`config.mk`:
```
export PLATFORM = asap7
export DESIGN_NAME = pulse_tracer_mc
export DESIGN_NICKNAME = d
export VERILOG_FILES = /design/src/rtl/pulse_tracer_pkg.sv /design/src/rtl/pulse_tracer_ch.sv /design/src/rtl/pulse_tracer_mc.sv
export SDC_FILE = /design/constraint.sdc
export NUM_CORES = 1
export LEC_CHECK = 0
export BUFFER_PORTS_ARGS = -buffer_cell BUFx2_ASAP7_75t_R
export CELL_PAD_IN_SITES_DETAIL_PLACEMENT = 2
export CELL_PAD_IN_SITES_GLOBAL_PLACEMENT = 2
export CORE_MARGIN = 0.75
export CORE_UTILIZATION = 38
export CORNER = BC
export DETAILED_ROUTE_END_ITERATION = 8
export HOLD_SLACK_MARGIN = 5.0
export PLACE_DENSITY_LB_ADDON = 0.1
export SLEW_MARGIN = 30
export SYNTH_ARGS = -nofsm -noshare
export SYNTH_HDL_FRONTEND = slang
export SYNTH_SLANG_ARGS = --single-unit
```
`constraint.sdc`:
```
# times in ps, capacitances in fF
create_clock -name clk -period 427 [get_ports clk]
set_input_delay 85.4 -clock clk [delete_from_list [all_inputs] [get_ports clk]]
set_output_delay 85.4 -clock clk [all_outputs]
set_load 1 [all_outputs]
```
`src/rtl/pulse_tracer_pkg.sv`:
```
// Shared edge-select encodings and the popcount helper for the multi-channel pulse tracer.
package pulse_tracer_pkg;

  localparam int MODE_W = 2;

  typedef enum logic [MODE_W-1:0] {
    EDGE_NONE = 2'b00,
    EDGE_RISE = 2'b01,
    EDGE_FALL = 2'b10,
    EDGE_BOTH = 2'b11
  } edge_mode_e;

  // Channels are zero-extended to 32 bits, so a 6-bit result always suffices.
  function automatic logic [5:0] popcount32(input logic [31:0] v);
    logic [5:0] n;
    n = '0;
    for (int k = 0; k < 32; k++) begin
      n = n + {5'd0, v[k]};
    end
    return n;
  endfunction

endpackage

```
`src/rtl/pulse_tracer_ch.sv`:
```
// One channel: two-flop synchroniser, symmetric run-length filter and registered edge pulses.
module pulse_tracer_ch #(
  parameter int FILTER_LEN = 3
) (
  input  logic clk,
  input  logic rst_n,
  input  logic i_noisy,
  output logic o_stable,
  output logic o_rise,
  output logic o_fall
);

  localparam int CW = $clog2(FILTER_LEN + 1);

  logic          r_sync1;
  logic          r_sync2;
  logic          r_state;
  logic [CW-1:0] r_cnt;
  logic          r_rise;
  logic          r_fall;

  always_ff @(posedge clk or negedge rst_n) begin
    if (!rst_n) begin
      r_sync1 <= 1'b0;
      r_sync2 <= 1'b0;
      r_state <= 1'b0;
      r_cnt   <= '0;
      r_rise  <= 1'b0;
      r_fall  <= 1'b0;
    end else begin
      r_sync1 <= i_noisy;
      r_sync2 <= r_sync1;
      r_rise  <= 1'b0;
      r_fall  <= 1'b0;
      // Any sample matching the accepted level restarts the run.
      if (r_sync2 == r_state) begin
        r_cnt <= '0;
      end else if (r_cnt == CW'(FILTER_LEN - 1)) begin
        r_state <= r_sync2;
        r_cnt   <= '0;
        r_rise  <= r_sync2;
        r_fall  <= !r_sync2;
      end else begin
        r_cnt <= r_cnt + CW'(1);
      end
    end
  end

  assign o_stable = r_state;
  assign o_rise   = r_rise;
  assign o_fall   = r_fall;

endmodule

```
`src/rtl/pulse_tracer_mc.sv`:
```
// Multi-channel glitch filter: per-channel filters plus mode gating and a saturating event counter.
module pulse_tracer_mc
  import pulse_tracer_pkg::*;
#(
  parameter int CHANNELS   = 4,
  parameter int FILTER_LEN = 3,
  parameter int CNT_W      = 16
) (
  input  logic                clk,
  input  logic                rst_n,
  input  logic [CHANNELS-1:0] i_noisy_in,
  input  logic [MODE_W-1:0]   i_edge_mode,
  input  logic                i_clear,
  output logic [CHANNELS-1:0] o_stable_out,
  output logic [CHANNELS-1:0] o_rise_pulse,
  output logic [CHANNELS-1:0] o_fall_pulse,
  output logic [CHANNELS-1:0] o_event_pulse,
  output logic                o_any_event,
  output logic [CNT_W-1:0]    o_event_count
);

  generate
    if (FILTER_LEN < 1) begin : g_bad_filter_len
      $error("pulse_tracer_mc: FILTER_LEN must be >= 1");
    end
    if (CHANNELS < 1 || CHANNELS > 32) begin : g_bad_channels
      $error("pulse_tracer_mc: CHANNELS must be in 1..32");
    end
    if (CNT_W < 1) begin : g_bad_cnt_w
      $error("pulse_tracer_mc: CNT_W must be >= 1");
    end
  endgenerate

  localparam int SUM_W = ((CNT_W > 6) ? CNT_W : 6) + 1;

  logic [CHANNELS-1:0] w_stable;
  logic [CHANNELS-1:0] w_rise;
  logic [CHANNELS-1:0] w_fall;
  logic [CHANNELS-1:0] w_event;
  logic                w_rise_en;
  logic                w_fall_en;
  logic [31:0]         w_event_ext;
  logic [5:0]          w_pop;
  logic [SUM_W-1:0]    w_sum;
  logic [SUM_W-1:0]    w_max;
  logic [CNT_W-1:0]    r_count;

  genvar gi;
  generate
    for (gi = 0; gi < CHANNELS; gi++) begin : g_ch
      pulse_tracer_ch #(
        .FILTER_LEN(FILTER_LEN)
      ) u_ch (
        .clk      (clk),
        .rst_n    (rst_n),
        .i_noisy  (i_noisy_in[gi]),
        .o_stable (w_stable[gi]),
        .o_rise   (w_rise[gi]),
        .o_fall   (w_fall[gi])
      );
    end
  endgenerate

  // Mode gating is combinational so a mode change applies to a pulse already in flight.
  assign w_rise_en   = (i_edge_mode == EDGE_RISE) || (i_edge_mode == EDGE_BOTH);
  assign w_fall_en   = (i_edge_mode == EDGE_FALL) || (i_edge_mode == EDGE_BOTH);
  assign w_event     = (w_rise & {CHANNELS{w_rise_en}}) | (w_fall & {CHANNELS{w_fall_en}});
  assign w_event_ext = 32'(w_event);
  assign w_pop       = popcount32(w_event_ext);
  assign w_sum       = SUM_W'(r_count) + SUM_W'(w_pop);
  assign w_max       = SUM_W'({CNT_W{1'b1}});

  always_ff @(posedge clk or negedge rst_n) begin
    if (!rst_n) begin
      r_count <= '0;
    end else if (i_clear) begin
      r_count <= '0;
    end else if (w_sum > w_max) begin
      r_count <= {CNT_W{1'b1}};
    end else begin
      r_count <= w_sum[CNT_W-1:0];
    end
  end

  assign o_stable_out  = w_stable;
  assign o_rise_pulse  = w_rise;
  assign o_fall_pulse  = w_fall;
  assign o_event_pulse = w_event;
  assign o_any_event   = |w_event;
  assign o_event_count = r_count;

endmodule
```
==> results_dict.tcl <==
set metrics [dict create \
    status "finished, final reports clean" \
    power.density_nw_per_um2 9420 \
    r2r_slack_ps 109 \
    drtIter0Drc 58 \
    synth_area_leaders "DFFASRHQNx1 (52%), INVx1 (6.9%), NOR2x1 (3.2%)" \
    synth-xor-area-share 0.0347 \
    clk_latency_ps 41 \
    drc 0 \
    viasPerCell 5.85 \
    dr.pass1.iters 4 \
    place_ws_ps 59.5 \
    grt.m4_usage 0.0249 \
    io_pins 42 \
    yosysMostFrequentCell "INVx1" \
    antenna_cells 0 \
    async_reset_ff_frac 1.00 \
    skew_ps 4.34 \
    min_from "g_ch[1].u_ch.r_sync1" \
    htreeDepth 2 \
    hold_end "g_ch[1].u_ch.r_sync2" \
    setup_viol 0 \
    hold_path.class "reg2reg" \
    synth_top_area_cell "DFFASRHQNx1" \
    grt_pass1_wl_mm 1.01 \
    routed_wl_um 617 \
    cts_hold_buf 0 \
    timing.hold.ws_ps 31.5 \
    endpoint_kind "register" \
    timing.setup.tns_ps 0 \
    timing.rr.end "o_event_count[14]" \
    synth_seq_cells 44 \
    fp.dieArea_um2 115 \
    worstPathRequired_ps 453 \
    cts_resized 0 \
    grt_util_m2 0.145 \
    r2r_cells 10 \
    r2r_start "g_ch[1].u_ch.o_rise" \
    synth_ff_type "DFFASRHQNx1" \
    path_max_fanout 5 \
    period_minus_slack_ps 325 \
    areaGrowthSynthToFinish_pct 19.4 \
    holdPathStages 1 \
    synthTopCellsByCount "INVx1 (51), DFFASRHQNx1 (44), BUFx2 (13)" \
    nNetsFinal 307 \
    grt_util_m3 0.155 \
    synth-simple-area-share 0.193 \
    synth-compound-area-share 0.119 \
    num_rows 33 \
    synth_comb_area_leader "simple AND/OR/NAND/NOR gates" \
    synthCells 219 \
    finalHoldViolCount 0 \
    post_cts.repair.setup_buffers 0 \
    timing.fmax_mhz 3080 \
    worst_pin_slew_ps 146 \
    worstSetupPathType "in2reg" \
    drv_cap 0 \
    slew_violations 0 \
    yosysUniqueCellTypes 35 \
    crit_path_start_kind "input pin" \
    clk_pin_slew_worst_paths_ps 29 \
    vias 2119 \
    cts_root_buf "BUFx2" \
    grt_pass1_vias 2138 \
    hpwlAfterDp_um 480 \
    grt-ovfl-total 0 \
    ir_worst_vdd_uv 1680 \
    dpl_cell_area_um2 37.9 \
    design.core.area_um2 81.8 \
    slew_headroom 0.543 \
    drive_gt1_frac 0.284 \
    start_util 0.395 \
    power.leakage_nw 17.4 \
    synth_warnings 1 \
    numCtsBuffers 5 \
    cts_num_sinks 44 \
    seq_area_frac_synth 0.516 \
    clockBufferDepth 2 \
    grt_max_degree 45 \
    antenna_left 0 \
    die_height_um 10.7 \
    portBuffers 41 \
    num-fill-cells 570 \
    rsz0062_at_grt "no" \
    grtUsageTotal 0.0714 \
    setup_slack_ps 102 \
    cp.arrival_ps 351 \
    gp_routability_congestion 0.560 \
    grt-busiest-layer "M3" \
    netlist_area_um2 32.3 \
    critical_path.startpoint "i_edge_mode[1]" \
    post-route-cell-area_um2 38.6 \
    syn_area_per_cell_um2 0.148 \
    synth_top_area_share 0.516 \
    fin_crit_sh 0.761 \
    avgRoutedWirePerCell_um 1.70 \
    cts_tree "done" \
    synthAdderAreaFrac 0.0271 \
    die_w_um 10.7 \
]
-- stage by stage --
step	power, mW	util	instances
2_1_floorplan	0.264	-	262
3_3_place_gp	0.284	0.463	354
3_5_place_dp	0.287	0.463	354
4_1_cts	0.367	0.472	362
5_1_grt	0.379	0.472	362
6_report	0.363	0.472	362
-- sequential cells by signal, indices dropped and copies added (netlist names) --
signal              flops
g_ch.u_ch.o_rise        4
g_ch.u_ch.o_stable      4
g_ch.u_ch.r_sync1       4
g_ch.u_ch.o_fall        4
g_ch.u_ch.r_cnt         8
g_ch.u_ch.r_sync2       4
o_event_count          16
-- worst max-delay path, stage by stage --
cell	delay, ps
BUFx2	13
AO22x1	24
INVx1	13
FAx1	46
FAx1	40
FAx1	43
INVx1	13
OR5x1	41
OA21x2	21
OAI22x1	10
-- logic make-up (layout without fill, tap and decap cells) --
kind of cell,after synthesis,after routing
XOR/XNOR,7,7
buffers and inverters,67,101
AND/OR/NAND/NOR,64,64
AO/OA/AOI/OAI,31,31
other,1,44
adder cells (fa/ha/maj),5,5
flip-flops,44,44
-- routing by layer --
layer  vias to the layer above  wire, µm
M1                         807         -
M7                           -         0
M3                          72       325
M6                           0         0
M4                          28        33
M5                           0        20
M2                        1212       237
-- worst max path at each step --
| stage | endpoint | slack, ps | depth (start not counted) |
|---|---|---|---|
| finish | o_event_count[14] | 102 | 10 |
| global route | o_event_count[14] | 93 | 10 |
| CTS | o_event_count[14] | 102 | 10 |
| detailed placement | o_event_count[14] | 59 | 10 |
| global placement | o_event_count[14] | 64 | 10 |
| floorplan | o_event_count[14] | 89 | 9 |
-- report_power, final --
| group | leakage (nW) | internal [mW] | switching, mW |
|---|---|---|---|
| sequential | 4.69 | 0.147 | 0.0255 |
| combinational | 12.2 | 0.0569 | 0.0521 |
| clock | 0.478 | 0.0310 | 0.0508 |
| total | 17.4 | 0.235 | 0.128 |
-- layout by cell type (no fill, tap or decap), types with 3 or more instances in the layout --
cell          n
AND4x1       10
OR4x2         3
FAx1          3
AND3x1       10
OA21x2        6
AO21x1        5
TIEHIx1      44
OR4x1         3
DFFASRHQNx1  44
AND2x2        4
OR2x2         6
INVx1        51
BUFx2        47
OR3x1         7
AOI21x1       6
XOR2x2        5
AND5x1        4
NOR2x1       12
AO22x1        4
-- cell type report --
type                       count  area (µm²)  area share
sequential                    44        16.7       0.432
multi-input combinational    107        12.1       0.313
timing repair buffer          41        2.99      0.0775
inverter                      52        2.30      0.0597
tap                           66        1.92      0.0499
tie                           44        1.92      0.0499
clock buffer                   7       0.612      0.0159
clock inverter                 1      0.0875     0.00227
(Power assumes the default switching activity.)
